**src/rtl/redundancy_pair_scanner.sv**
```systemverilog
// redundancy_pair_scanner
//
// Loads one filter's flattened weights into a small buffer, then walks every
// ordered index pair (idx1 < idx2) once, presenting each pair whose weights
// are equal and nonzero on a valid/ready output. Each presented pair carries
// the layer geometry captured at configuration time.
//
// State table:
//   state  | meaning
//   IDLE   | waiting for a cfg handshake; cfg_ready high
//   LOAD   | accepting cfg_len (clamped to MAX_K) weights on the w_* stream
//   SCAN   | evaluating one candidate (i,j) per cycle, stalling on backpressure
//   DONE   | one-cycle done pulse, then back to IDLE
//
// Ports:
//   clk, reset              clock, synchronous active-high reset
//   cfg_valid/cfg_ready     start handshake; cfg_ow/fw/st/len captured on it
//   w_valid/w_ready/w_data  weight stream, accepted only in LOAD
//   pair_valid/pair_ready   matching-pair handshake; idx1/idx2 hold the pair
//   ow, fw, st              geometry held from one cfg capture to the next
//   busy                    state is not IDLE
//   done                    one-cycle pulse when the scan completes

module redundancy_pair_scanner #(
    parameter int WORD_WIDTH = 8,
    parameter int MAX_K      = 16
) (
    input  logic                  clk,
    input  logic                  reset,

    input  logic                  cfg_valid,
    output logic                  cfg_ready,
    input  logic [WORD_WIDTH-1:0] cfg_ow,
    input  logic [WORD_WIDTH-1:0] cfg_fw,
    input  logic [WORD_WIDTH-1:0] cfg_st,
    input  logic [WORD_WIDTH-1:0] cfg_len,

    input  logic                  w_valid,
    input  logic [WORD_WIDTH-1:0] w_data,
    output logic                  w_ready,

    output logic                  pair_valid,
    input  logic                  pair_ready,
    output logic [WORD_WIDTH-1:0] idx1,
    output logic [WORD_WIDTH-1:0] idx2,

    output logic [WORD_WIDTH-1:0] ow,
    output logic [WORD_WIDTH-1:0] fw,
    output logic [WORD_WIDTH-1:0] st,

    output logic                  busy,
    output logic                  done
);

    // Length needs one extra bit: MAX_K may equal 2^WORD_WIDTH.
    localparam int LW = WORD_WIDTH + 1;
    localparam int AW = (MAX_K > 1) ? $clog2(MAX_K) : 1;

    localparam logic [1:0] S_IDLE = 2'd0;
    localparam logic [1:0] S_LOAD = 2'd1;
    localparam logic [1:0] S_SCAN = 2'd2;
    localparam logic [1:0] S_DONE = 2'd3;

    localparam logic [LW-1:0]         L_ONE  = LW'(1);
    localparam logic [LW-1:0]         L_TWO  = LW'(2);
    localparam logic [LW-1:0]         L_MAXK = LW'(MAX_K);
    localparam logic [WORD_WIDTH-1:0] W_ONE  = WORD_WIDTH'(1);
    localparam logic [WORD_WIDTH-1:0] W_TWO  = WORD_WIDTH'(2);

    logic [1:0]            state;
    logic [LW-1:0]         len;
    logic [WORD_WIDTH-1:0] cnt;
    logic [WORD_WIDTH-1:0] i_q;
    logic [WORD_WIDTH-1:0] j_q;
    logic [WORD_WIDTH-1:0] ow_q;
    logic [WORD_WIDTH-1:0] fw_q;
    logic [WORD_WIDTH-1:0] st_q;

    logic [WORD_WIDTH-1:0] wbuf [MAX_K];

    logic [LW-1:0]         cfg_len_ext;
    logic [LW-1:0]         len_clamped;
    logic                  w_fire;
    logic                  load_last;
    logic [WORD_WIDTH-1:0] wi;
    logic [WORD_WIDTH-1:0] wj;
    logic                  match;
    logic                  advance;
    logic                  row_end;
    logic                  last_cand;

    // ------------------------------------------------------------------
    // Combinational decode
    // ------------------------------------------------------------------
    assign cfg_len_ext = {1'b0, cfg_len};
    assign len_clamped = (cfg_len_ext > L_MAXK) ? L_MAXK : cfg_len_ext;

    assign w_fire    = (state == S_LOAD) && w_valid;
    assign load_last = ({1'b0, cnt} == (len - L_ONE));

    // Both reads come straight from registered i/j, so pair_valid never
    // depends on pair_ready.
    assign wi = wbuf[i_q[AW-1:0]];
    assign wj = wbuf[j_q[AW-1:0]];

    assign match   = (state == S_SCAN) && (wi == wj) && (wi != '0);
    assign advance = (state == S_SCAN) && (!match || pair_ready);

    assign row_end   = ({1'b0, j_q} == (len - L_ONE));
    assign last_cand = row_end && ({1'b0, i_q} == (len - L_TWO));

    // ------------------------------------------------------------------
    // Control state, counters and geometry
    // ------------------------------------------------------------------
    always_ff @(posedge clk) begin
        if (reset) begin
            state <= S_IDLE;
            len   <= '0;
            cnt   <= '0;
            i_q   <= '0;
            j_q   <= '0;
            ow_q  <= '0;
            fw_q  <= '0;
            st_q  <= '0;
        end else begin
            case (state)
                S_IDLE: begin
                    if (cfg_valid) begin
                        ow_q  <= cfg_ow;
                        fw_q  <= cfg_fw;
                        st_q  <= cfg_st;
                        len   <= len_clamped;
                        cnt   <= '0;
                        state <= (len_clamped == '0) ? S_DONE : S_LOAD;
                    end
                end

                S_LOAD: begin
                    if (w_valid) begin
                        cnt <= cnt + W_ONE;
                        if (load_last) begin
                            i_q   <= '0;
                            j_q   <= W_ONE;
                            state <= (len == L_ONE) ? S_DONE : S_SCAN;
                        end
                    end
                end

                S_SCAN: begin
                    // Stalled match (pair_valid && !pair_ready) keeps i/j frozen.
                    if (advance) begin
                        if (last_cand) begin
                            state <= S_DONE;
                        end else if (row_end) begin
                            i_q <= i_q + W_ONE;
                            j_q <= i_q + W_TWO;
                        end else begin
                            j_q <= j_q + W_ONE;
                        end
                    end
                end

                S_DONE: begin
                    cnt   <= '0;
                    i_q   <= '0;
                    j_q   <= '0;
                    state <= S_IDLE;
                end

                default: state <= S_IDLE;
            endcase
        end
    end

    // ------------------------------------------------------------------
    // Weight buffer (contents are don't-care outside LOAD/SCAN, so no reset)
    // ------------------------------------------------------------------
    always_ff @(posedge clk) begin
        if (!reset && w_fire) begin
            wbuf[cnt[AW-1:0]] <= w_data;
        end
    end

    // ------------------------------------------------------------------
    // Outputs
    // ------------------------------------------------------------------
    assign cfg_ready  = (state == S_IDLE);
    assign w_ready    = (state == S_LOAD);
    assign busy       = (state != S_IDLE);
    assign done       = (state == S_DONE);

    assign pair_valid = match;
    assign idx1       = i_q;
    assign idx2       = j_q;

    assign ow = ow_q;
    assign fw = fw_q;
    assign st = st_q;

endmodule

```
**config.mk**
```make
export PLATFORM = ihp-sg13g2
export DESIGN_NAME = redundancy_pair_scanner
export DESIGN_NICKNAME = d
export VERILOG_FILES = /design/src/rtl/redundancy_pair_scanner.sv
export SDC_FILE = /design/constraint.sdc
export NUM_CORES = 1
export LEC_CHECK = 0
export BUFFER_PORTS_ARGS = -buffer_cell sg13g2_buf_2
export CORE_AREA = 24 24 183 304
export CTS_CLUSTER_DIAMETER = 60
export DETAILED_ROUTE_END_ITERATION = 10
export DIE_AREA = 0 0 207 328
export HOLD_SLACK_MARGIN = 0.15
export PLACE_DENSITY = 0.66
export SLEW_MARGIN = 30
export SYNTH_ARGS = -nofsm -noshare
export SYNTH_HDL_FRONTEND = slang
export SYNTH_SLANG_ARGS = --single-unit
```
**constraint.sdc**
```tcl
create_clock -name clk -period 2 [get_ports clk]
set_input_delay 0.1 -clock clk [delete_from_list [all_inputs] [get_ports clk]]
set_output_delay 0.1 -clock clk [all_outputs]
set_load 0.05 [all_outputs]
```
# After elaboration in Yosys (flattened, before gate mapping)
# Memory sizes are Yosys's and may differ from the RTL's. A register that Yosys moved wholly into a read port is not among the register bits.
# Cells that the tools add are included.
# word_totals
output_inout_bits	45
mem_count	1
inputBits	45
word_cells	81
ram_bits	128
regBits	59
# mem_list
name	words	width	read_ports	rd_ports_with_merged_regs	write_ports	line	text
wbuf	16	8	2	2	1	79	logic [WORD_WIDTH-1:0] wbuf [MAX_K];
# classes
addsub	6
reduce_logical	20
n_eq_ne	15
n_mux	30
order_cmp	1
# op_table
op	n
$mux W8	13
$pmux W8 S3	3
$eq A8 B9 Y1	3
$add A8 B1 Y8 const B	3
$mux W4	4
$mux W2	6
$ne A2 B2 Y1 const B	6
$reduce_and A5 Y1	2
$eq A9 B1 Y1 const B	1
$logic_not A9 Y1	1
$sub A9 B1 Y9 const B	1
$sub A9 B2 Y9 const B	1
$add A8 B2 Y8 const B	1
$eq A8 B8 Y1	1
$gt A8 B5 Y1 const B	1
$pmux W2 S4	1
$reduce_bool A8 Y1	1
$logic_and A1 B1 Y1	6
$reduce_and A6 Y1	1
$reduce_bool A3 Y1	2
$eq A2 B2 Y1 const B	2
$mux W1	3
$reduce_and A3 Y1	1
$eq A2 B1 Y1 const B	1
6 further kinds	7

# Logic depth before layout (Yosys ltp)
# Gate-level depths: netlist (run 1).
# depth
ltp_word	10
mapped_depth	13
ltp_nobuf	9

# Least setup slack after synthesis (run 1)
# Ideal clock, no wire load.
# synth_path
kind	register -> register
startpoint	reg with a tool-made name
endpoint	reg with a tool-made name
stages_incl_launch_ff	13
period_less_slack_ns	1.872
arrival_time_ns	1.742
slack_ns	0.128
setup_time_ns	0.130
cell_sequence	dfrbpq_1 buf_16 buf_16 mux4_1 mux2_1 mux2_1 xor2_1 nor4_2 o21ai_1 nor4_2 buf_8 o21ai_1 a21oi_1

==> results of run 1 <==
## what timing repair did
action | in CTS | in global routing
cloned | 0 | 0
hold endpoints to repair | 134 | 0
gates resized for setup | 10 | 21
endpoints found under the setup margin | 26 | 27
pin swaps | 2 | 21
hold buffers | 53 | 0
setup buffers | 5 | 8
## final cells by class
| class | instances | area (um^2) |
|---|---|---|
| fillers | 2269 | 19050 |
| flip-flops and latches | 191 | 9364 |
| multi-input cells | 639 | 9112 |
| repair buffers | 283 | 3342 |
| clock buffers | 49 | 1504 |
| tie cells | 191 | 1386 |
| inverters | 15 | 81.65 |
| clock inverters | 1 | 5.443 |
## layer usage
metal	up-vias	GRT usage, %	wire [um]
Metal5	-	0	0
Metal2	3986	23.94	25390
Metal4	0	0.7172	2451
Metal3	292	11.40	15910
Metal1	4277	-	-
## metrics by stage
stage	power [W]	utilization, %	hold WS (ns)	cell area [um^2]	std cells
floorplan	0.006220	-	0.2058	20900	1137
global placement	0.006508	50.42	0.2700	22110	1254
detailed placement	0.006520	50.42	0.2736	22110	1254
CTS	0.01015	56.10	0.2031	24590	1362
global route	0.01046	56.56	0.2281	24800	1369
finish	0.01016	56.56	0.2238	24800	1369
## worst paths after layout
check / startpoint / endpoint / slack (ns) / cells after the start
max reg2reg: flop / idx2[5]$_SDFFE_PP0P_ / 0.03 / 15
max: flop / pair_valid / -0.02 / 10
min: pair_ready / idx2[7]$_SDFFE_PP0P_ / 0.22 / 6
min reg2reg: ow[2]$_SDFFE_PP0P_ / ow[2]$_SDFFE_PP0P_ / 0.30 / 2
## flip-flops by register name, indices dropped and copies added (netlist names), named ones only
name   cells
cnt        8
wbuf     128
st         8
len        5
idx2       8
fw         8
idx1       8
ow         8
state      2
## cells in the final DEF, fill, tap and decap left out, types with 21 or more instances in the layout
master           n
buf_16          21
buf_8           55
mux4_1          65
a21oi_1         47
dfrbpq_1       187
dlygate4sd3_1   53
o21ai_1         37
buf_2          114
tiehi          191
nand2_1         97
nor2_1          50
buf_1           82
nand3_1         26
a22oi_1         25
mux2_1         134
## where the power goes
part	total, W	switching [W]	internal (W)
clock	0.00356	0.00118	0.00238
combinational	0.00115	0.000583	0.000568
sequential	0.00544	0.0000755	0.00537
## worst min-delay path, cell delays in order
cell,delay [ns]
buf_2,0.07
nor4_2,0.04
buf_2,0.10
buf_4,0.10
o21ai_1,0.08
a21oi_1,0.06
## logic make-up after synthesis
logic type	after synthesis	synth area share, %
flip-flops	191	47.93
buffers and inverters	116	5.771
multiplexers	199	25.14
AND/OR/NAND/NOR	280	12.21
AO/OA/AOI/OAI	126	6.389
other	1	0.03717
XOR/XNOR	34	2.528
==> results.sh, run 1 <==
export IMPL_run_status="finished with violations"
export IMPL_violations_in_the_final_reports="max-fanout violations, negative setup slack"
export IMPL_cts_max_path_buffers=3
export IMPL_drt_pass1_iter_count=4
export IMPL_floorplan_die_width_um=207
export IMPL_synth_top_cells_by_area="dfrbpq_1, mux4_1, mux2_1, nand2_1, buf_1"
export IMPL_power_density_mw_per_mm2=409.6
export IMPL_netlist_instances=947
export IMPL_grt_overflow=0
export IMPL_yosys_cell_types_count=35
export IMPL_placement_setup_worst_slack_ns=-0.07792
export IMPL_critical_path_top_delay_family="multiplexers"
export IMPL_critical_path_max_stage_delay_ns=0.22
export IMPL_most_instantiated_library_cell_after_synthesis="dfrbpq_1"
export IMPL_timing_slew_headroom_pct=81.10
export IMPL_setup_worst_path_start_class="flop"
export IMPL_drt_vias_per_instance=6.249
export IMPL_num_nets_final=1415
export IMPL_fanout_violations=1
export IMPL_dr_total_vias=8555
export IMPL_fp_row_count=73
export IMPL_skew_ns=0.01012
export IMPL_final_min_period_over_clock_period_pct=100.8
export IMPL_clkTransAtPathRegs_ns=0.03
export IMPL_htreeDepth=5
export IMPL_yosys_area_top_type_share_pct=47.93
export IMPL_clkLatencyLatePin_ns=0.38
export IMPL_setup_repair_after_global_routing_missed_its_margin="true"
export IMPL_max_cap_viol_count=0
export IMPL_timing_max_transition_violations_final=0
export IMPL_finalSetupViolations=1
export IMPL_worst_ep_required_time_ns=1.90
export IMPL_ir_drop_mv=7.573
export IMPL_syn_cell_area_mm2=0.01952
export IMPL_worstSetupPathType="reg2out"
export IMPL_cts_tree="built"
export IMPL_power_leakage_nw=1363
export IMPL_floorplan_die_height_um=328
export IMPL_postSynthRegisterBits=191
export IMPL_fin_setup_tns_ns=-0.01506
export IMPL_syn_mean_instance_area_um2=20.62
export IMPL_worst_pin_slew_ns=0.4739
export IMPL_drc=0
export IMPL_dp_hpwl_um=32790
export IMPL_routed_wirelength_um=43750
export IMPL_number_of_antenna_violations_at_the_first_check_in_global_routing=0
export IMPL_worst_hold_path_type="in2reg"
export IMPL_chain_of_cells_forming_the_critical_path="buf_1 -> buf_4 -> mux4_1 -> mux4_1 -> xor2_1 -> nor4_2 -> o21ai_1 -> buf_1 -> nor3_2 -> buf_8"
export IMPL_core_area_mm2=0.04384
export IMPL_drive_above_1_share_pct=16.00
export IMPL_num_tap_cells=0
export IMPL_io_pin_count=90
export IMPL_cpMaxStageDelayCell="dfrbpq_2"
export IMPL_final_min_clock_period_ns=2.015
export IMPL_synth_seq_area_share_pct=47.93
export IMPL_ctsRootBufferMaster="buf_8"
export IMPL_io_buffers=89
export IMPL_antenna_violating_nets_post_route=0
export IMPL_area_growth_syn_to_layout_pct=27.00
export IMPL_grt_usage_pct=8.676
export IMPL_wire_per_inst_um=31.96
export IMPL_cp_num_buf_inv=4
export IMPL_die_area_mm2=0.06790
export IMPL_grt_pass1_vias=8522
export IMPL_cts_inserted_buffers=49
export IMPL_insertedDiodeCount=0
export IMPL_dominantRegCellSynth="dfrbpq_1"
export IMPL_maximum_number_of_pins_on_one_net_before_global_route_repair=17
export IMPL_global_route_wire_length_before_repair_um=65360
export IMPL_drt_first_iter_violations=558
export IMPL_endpoint_kind="output port"
export IMPL_final_setup_worst_slack_ns=-0.01506
export IMPL_initial_utilization_pct=44.54
export IMPL_yosysWarnings=1
export IMPL_critical_path_at_ns=1.92
export IMPL_synth_top_area_cell="dfrbpq_1"
export IMPL_cts_sinks=191
export IMPL_finalHoldViolCount=0
export IMPL_netlist_top_cells_count="dfrbpq_1, mux2_1, nand2_1"
export IMPL_fmax_ghz=0.4963
export IMPL_crit_path_max_fanout=3
export IMPL_finalWeightedCongestion=0.5483
Note: power is estimated with default switching activity, not from simulation.
==> inputs of run 2 (changes only) <==
--- a/config.mk
+++ b/config.mk
@@ -12,6 +12,7 @@
 export DIE_AREA = 0 0 207 328
 export HOLD_SLACK_MARGIN = 0.15
 export PLACE_DENSITY = 0.66
+export REMOVE_ABC_BUFFERS = 1
 export SLEW_MARGIN = 30
 export SYNTH_ARGS = -nofsm -noshare
 export SYNTH_HDL_FRONTEND = slang
==> results.sh, run 2 (synthesized netlist as in run 1, its figures left out) <==
export IMPL_run_status="finished with violations"
export IMPL_violations_in_the_final_reports="max-fanout violations, negative setup slack"
export IMPL_core_area_mm2=0.04384
export IMPL_ir_drop_mv=4.865
export IMPL_fanout_violations=1
export IMPL_floorplan_die_height_um=328
export IMPL_initial_utilization_pct=44.54
export IMPL_io_buffers=89
export IMPL_wire_per_inst_um=30.54
export IMPL_critical_path_at_ns=2.40
export IMPL_clkLatencyLatePin_ns=0.39
export IMPL_num_nets_final=1427
export IMPL_antenna_violating_nets_post_route=0
export IMPL_number_of_antenna_violations_at_the_first_check_in_global_routing=0
export IMPL_dr_total_vias=8541
export IMPL_setup_worst_path_start_class="flop"
export IMPL_grt_overflow=0
export IMPL_cts_max_path_buffers=3
export IMPL_routed_wirelength_um=42180
export IMPL_total_switching_power_w=0.001846
export IMPL_cts_inserted_buffers=49
export IMPL_maximum_number_of_pins_on_one_net_before_global_route_repair=17
export IMPL_drt_first_iter_violations=635
export IMPL_globalRoutemetal4Util_pct=0.3842
export IMPL_power_density_mw_per_mm2=408.9
export IMPL_final_setup_worst_slack_ns=-0.1562
export IMPL_fin_setup_tns_ns=-2.386
export IMPL_num_tap_cells=0
export IMPL_io_pin_count=90
export IMPL_clkTransAtPathRegs_ns=0.03
export IMPL_cts_tree="built"
export IMPL_minimum_setup_slack_among_reg_to_reg_paths_ns=-0.16
export IMPL_endpoint_kind="flop"
export IMPL_skew_ns=0.01439
export IMPL_worst_pin_slew_ns=0.4473
export IMPL_floorplan_die_width_um=207
export IMPL_worst_hold_path_type="in2reg"
export IMPL_largest_register_ffs=128
export IMPL_worstSetupPathType="reg2reg"
export IMPL_setup_repair_after_global_routing_missed_its_margin="true"
export IMPL_htreeDepth=5
export IMPL_grt_usage_pct=8.422
export IMPL_crit_path_max_fanout=8
export IMPL_finalHoldViolCount=0
export IMPL_rr_endpoint="idx2[5]$_SDFFE_PP0P_"
export IMPL_grt_busiest_layer="Metal2"
export IMPL_worst_ep_required_time_ns=2.25
export IMPL_timing_slew_headroom_pct=82.16
export IMPL_drt_vias_per_instance=6.185
export IMPL_layout_cells_most_common_list="tiehi, dfrbpq_1, mux2_1, buf_2, buf_1"
export IMPL_power_frac_seq_pct=53.6
export IMPL_area_growth_syn_to_layout_pct=27.31
export IMPL_dp_hpwl_um=32310
export IMPL_final_min_period_over_clock_period_pct=107.8
export IMPL_fraction_of_power_spent_switching_nets_pct=18.16
export IMPL_drc=0
export IMPL_die_area_mm2=0.06790
export IMPL_ctsRootBufferMaster="buf_8"
export IMPL_layout_commonest_cell="tiehi"
export IMPL_cts_sinks=191
export IMPL_combPwrFrac_pct=11.4
export IMPL_globalRoutemetal3Util_pct=11.05
export IMPL_hold_start="cfg_ow[6]"
export IMPL_max_cap_viol_count=0
export IMPL_insertedDiodeCount=0
export IMPL_clock_power_share_pct=35.0
export IMPL_worst_setup_path_endpoint="idx2[5]$_SDFFE_PP0P_"
export IMPL_drt_pass1_iter_count=5
export IMPL_grt_use_metal2_pct=23.58
export IMPL_ff2ff_path_depth=15
export IMPL_grt_pass1_vias=8489
export IMPL_finalWeightedCongestion=0.5115
export IMPL_layout_filler_cells=2244
export IMPL_global_route_wire_length_before_repair_um=63740
export IMPL_fp_row_count=73
export IMPL_power_internal_w=0.008317
export IMPL_fmax_ghz=0.4638
export IMPL_placedCellCount=1268
export IMPL_finalSetupViolations=26
export IMPL_timing_max_transition_violations_final=0
export IMPL_fin_cells=1381
export IMPL_final_min_clock_period_ns=2.156
export IMPL_drive_above_1_share_pct=16.00
export IMPL_power_leakage_nw=1360
[run 2: cell types whose count changed in the layout (fill, tap and decap cells not counted), moves of 2 or more]
cell	before	now
buf_1	82	100
buf_4	7	5
buf_8	55	59
dlygate4sd3_1	53	47
nor3_1	18	16
nor3_2	6	8
[run 2: timing repair]
| item | in CTS | in global routing |
|---|---|---|
| setup buffers | 11 | 5 |
| setup endpoints to repair | 26 | 26 |
| resized for setup | 34 | 7 |
| endpoints found under the hold margin | 130 | 0 |
| hold buffers | 47 | 0 |
| pin swaps | 33 | 12 |
[run 2: layer usage]
layer   vias up  wire (um)
Metal4        2       2450
Metal3      285      15330
Metal1     4305          -
Metal5        -          2
Metal2     3949      24400
[run 2: how the worst min path moves through the flow]
stage,depth (start not counted),slack (ns),to
2_1_floorplan,1,0.15,fw[0]$_SDFFE_PP0P_
3_3_place_gp,3,0.27,ow[7]$_SDFFE_PP0P_
3_5_place_dp,3,0.28,fw[0]$_SDFFE_PP0P_
4_1_cts,4,0.24,ow[4]$_SDFFE_PP0P_
5_1_grt,4,0.24,st[1]$_SDFFE_PP0P_
6_report,4,0.27,ow[6]$_SDFFE_PP0P_
[run 2: layout make-up]
cell class | instances | area [um^2] | area share (%)
inverter | 15 | 81.65 | 0.3285
clock inverter | 1 | 5.443 | 0.02190
timing repair buffer | 295 | 3386 | 13.62
clock buffer | 49 | 1504 | 6.051
sequential | 191 | 9362 | 37.66
tie | 191 | 1386 | 5.577
multi-input combinational | 639 | 9132 | 36.74
[run 2: power groups by stage]
stage / combinational [W] / sequential [W] / clock, W
global placement: 0.00105 / 0.00548 / 0
global route: 0.00125 / 0.00545 / 0.00376
detailed placement: 0.00105 / 0.00549 / 0
CTS: 0.00113 / 0.00544 / 0.00360
finish: 0.00116 / 0.00544 / 0.00356
floorplan: 0.000629 / 0.00554 / 0
[run 2: stage by stage]
step,instance area [um^2],total power [W],setup WS (ns),hold slack [ns],util [%]
after global routing,24860,0.01046,-0.2579,0.2375,56.70
after CTS,24780,0.01017,-0.1754,0.2420,56.52
after global placement,22180,0.006529,-0.2868,0.2704,50.60
after detailed placement,22180,0.006538,-0.3190,0.2774,50.60
after floorplan,19860,0.006173,-0.6119,0.1527,-
final,24860,0.01016,-0.1562,0.2685,56.70
[run 2: worst max-delay path: stages, from the launching register on]
cell      delay (ns)
dfrbpq_2        0.24
buf_8           0.13
buf_16          0.09
mux4_1          0.22
a22oi_1         0.09
and2_2          0.15
nand2b_1        0.07
or3_1           0.15
o21ai_1         0.18
buf_4           0.16
buf_1           0.08
nor4_2          0.05
buf_8           0.10
buf_8           0.08
or4_1           0.18
o21ai_1         0.05
==> inputs of run 3 (changes only) <==
--- a/config.mk
+++ b/config.mk
@@ -13,6 +13,7 @@
 export HOLD_SLACK_MARGIN = 0.15
 export PLACE_DENSITY = 0.66
 export REMOVE_ABC_BUFFERS = 1
+export SKIP_CTS_REPAIR_TIMING = 1
 export SLEW_MARGIN = 30
 export SYNTH_ARGS = -nofsm -noshare
 export SYNTH_HDL_FRONTEND = slang
==> results.sh, run 3 (synthesized netlist as in run 1, its figures left out) <==
export IMPL_power_leakage_nw=1362
export IMPL_num_tap_cells=0
export IMPL_global_route_wire_length_before_repair_um=61870
export IMPL_fp_row_count=73
export IMPL_hold_worst_slack_ns=0.2019
export IMPL_timing_slew_headroom_pct=81.90
export IMPL_worst_pin_slew_ns=0.4539
export IMPL_final_min_period_over_clock_period_pct=108.1
export IMPL_drt_first_iter_violations=726
export IMPL_crit_path_max_fanout=8
export IMPL_routed_wirelength_um=42240
export IMPL_ctsRootBufferMaster="buf_8"
export IMPL_io_pin_count=90
export IMPL_dr_total_vias=8595
export IMPL_max_cap_viol_count=0
export IMPL_minimum_setup_slack_among_reg_to_reg_paths_ns=-0.15
export IMPL_route_metal3_wl_um=15390
export IMPL_finalHoldViolCount=0
export IMPL_power_density_mw_per_mm2=408.3
export IMPL_initial_utilization_pct=44.54
export IMPL_grt_overflow=0
export IMPL_num_nets_final=1419
export IMPL_grt_usage_pct=8.204
export IMPL_skew_ns=0.01435
export IMPL_dp_hpwl_um=32310
export IMPL_clkLatencyLatePin_ns=0.39
export IMPL_die_area_mm2=0.06790
export IMPL_htreeDepth=5
export IMPL_io_buffers=89
export IMPL_drc=0
export IMPL_cts_inserted_buffers=49
export IMPL_floorplan_die_width_um=207
export IMPL_placement_setup_worst_slack_ns=-0.3190
export IMPL_fmax_ghz=0.4627
export IMPL_largest_register_ffs=128
export IMPL_drive_above_1_share_pct=16.10
export IMPL_worstSetupPathType="reg2out"
export IMPL_fin_setup_tns_ns=-2.447
export IMPL_drt_vias_per_instance=6.260
export IMPL_worst_ep_required_time_ns=1.90
export IMPL_endpoint_kind="output port"
export IMPL_final_min_clock_period_ns=2.161
export IMPL_maximum_number_of_pins_on_one_net_before_global_route_repair=17
export IMPL_grt_pass1_vias=8218
export IMPL_layout_cells_most_common_list="tiehi, dfrbpq_1, mux2_1, buf_2, nand2_1"
export IMPL_clkTransAtPathRegs_ns=0.03
export IMPL_detail_route_wirelength_metal2_um=23730
export IMPL_finalSetupViolations=26
export IMPL_critical_path_at_ns=2.06
export IMPL_wire_per_inst_um=30.77
export IMPL_number_of_antenna_violations_at_the_first_check_in_global_routing=0
export IMPL_finalWeightedCongestion=0.5115
export IMPL_setup_repair_after_global_routing_missed_its_margin="true"
export IMPL_cts_sinks=191
export IMPL_insertedDiodeCount=0
export IMPL_final_setup_worst_slack_ns=-0.1614
export IMPL_timing_max_transition_violations_final=0
export IMPL_setup_worst_path_start_class="flop"
export IMPL_run_status="finished with violations"
export IMPL_drt_pass1_iter_count=5
export IMPL_antenna_violating_nets_post_route=0
export IMPL_worst_hold_path_type="in2reg"
export IMPL_floorplan_die_height_um=328
export IMPL_layout_commonest_cell="tiehi"
export IMPL_cts_tree="built"
export IMPL_core_area_mm2=0.04384
export IMPL_ir_drop_mv=4.865
export IMPL_routed_wl_metal4_um=3117
export IMPL_fanout_violations=1
export IMPL_area_growth_syn_to_layout_pct=27.46
export IMPL_violations_in_the_final_reports="max-fanout violations, negative setup slack"
export IMPL_fin_total_pwr_w=0.01016
export IMPL_cts_max_path_buffers=3
-- run 3: metrics by stage --
step | util [%] | cells | instance area (um^2)
finish | 56.76 | 1373 | 24890
global route | 56.76 | 1373 | 24890
CTS | 54.04 | 1318 | 23690
detailed placement | 50.60 | 1268 | 22180
global placement | 50.60 | 1268 | 22180
floorplan | - | 1036 | 19860
-- run 3: routing by layer --
metal   global-route usage, %  vias to the layer above  part of all wire (%)
Metal5                      0                        -                0.0047
Metal4                 0.3138                        2                   7.4
Metal3                  10.83                      355                    36
Metal2                  22.94                     3950                    56
Metal1                      -                     4288                     -
-- run 3: path summary, 6_finish.rpt --
check / from / endpoint / cells past startpoint
worst min register to register: fw[0]$_SDFFE_PP0P_ / fw[0]$_SDFFE_PP0P_ / 2
worst min-delay path: pair_ready / flop / 5
worst max register to register: flop / flop / 14
worst max-delay path: flop / pair_valid / 10
-- run 3: final cells by class --
type | count | area (um^2)
inverter | 15 | 81.65
timing repair buffer | 287 | 3422
clock inverter | 1 | 5.443
sequential | 191 | 9362
clock buffer | 49 | 1504
multi-input combinational | 639 | 9125
tie | 191 | 1386
fill | 2235 | 18960
-- run 3: critical path, cell delays in order, from the launching register on --
cell      delay (ns)
dfrbpq_1        0.26
buf_8           0.15
mux4_1          0.23
a22oi_1         0.09
nand2_1         0.11
xor2_1          0.13
nor4_2          0.14
o21ai_1         0.15
buf_4           0.13
nor3_2          0.16
buf_8           0.14
-- run 3: power breakdown --
| group | internal [W] | switching (W) |
|---|---|---|
| Sequential | 0.00537 | 0.0000758 |
| Combinational | 0.000570 | 0.000588 |
| Clock | 0.00238 | 0.00118 |
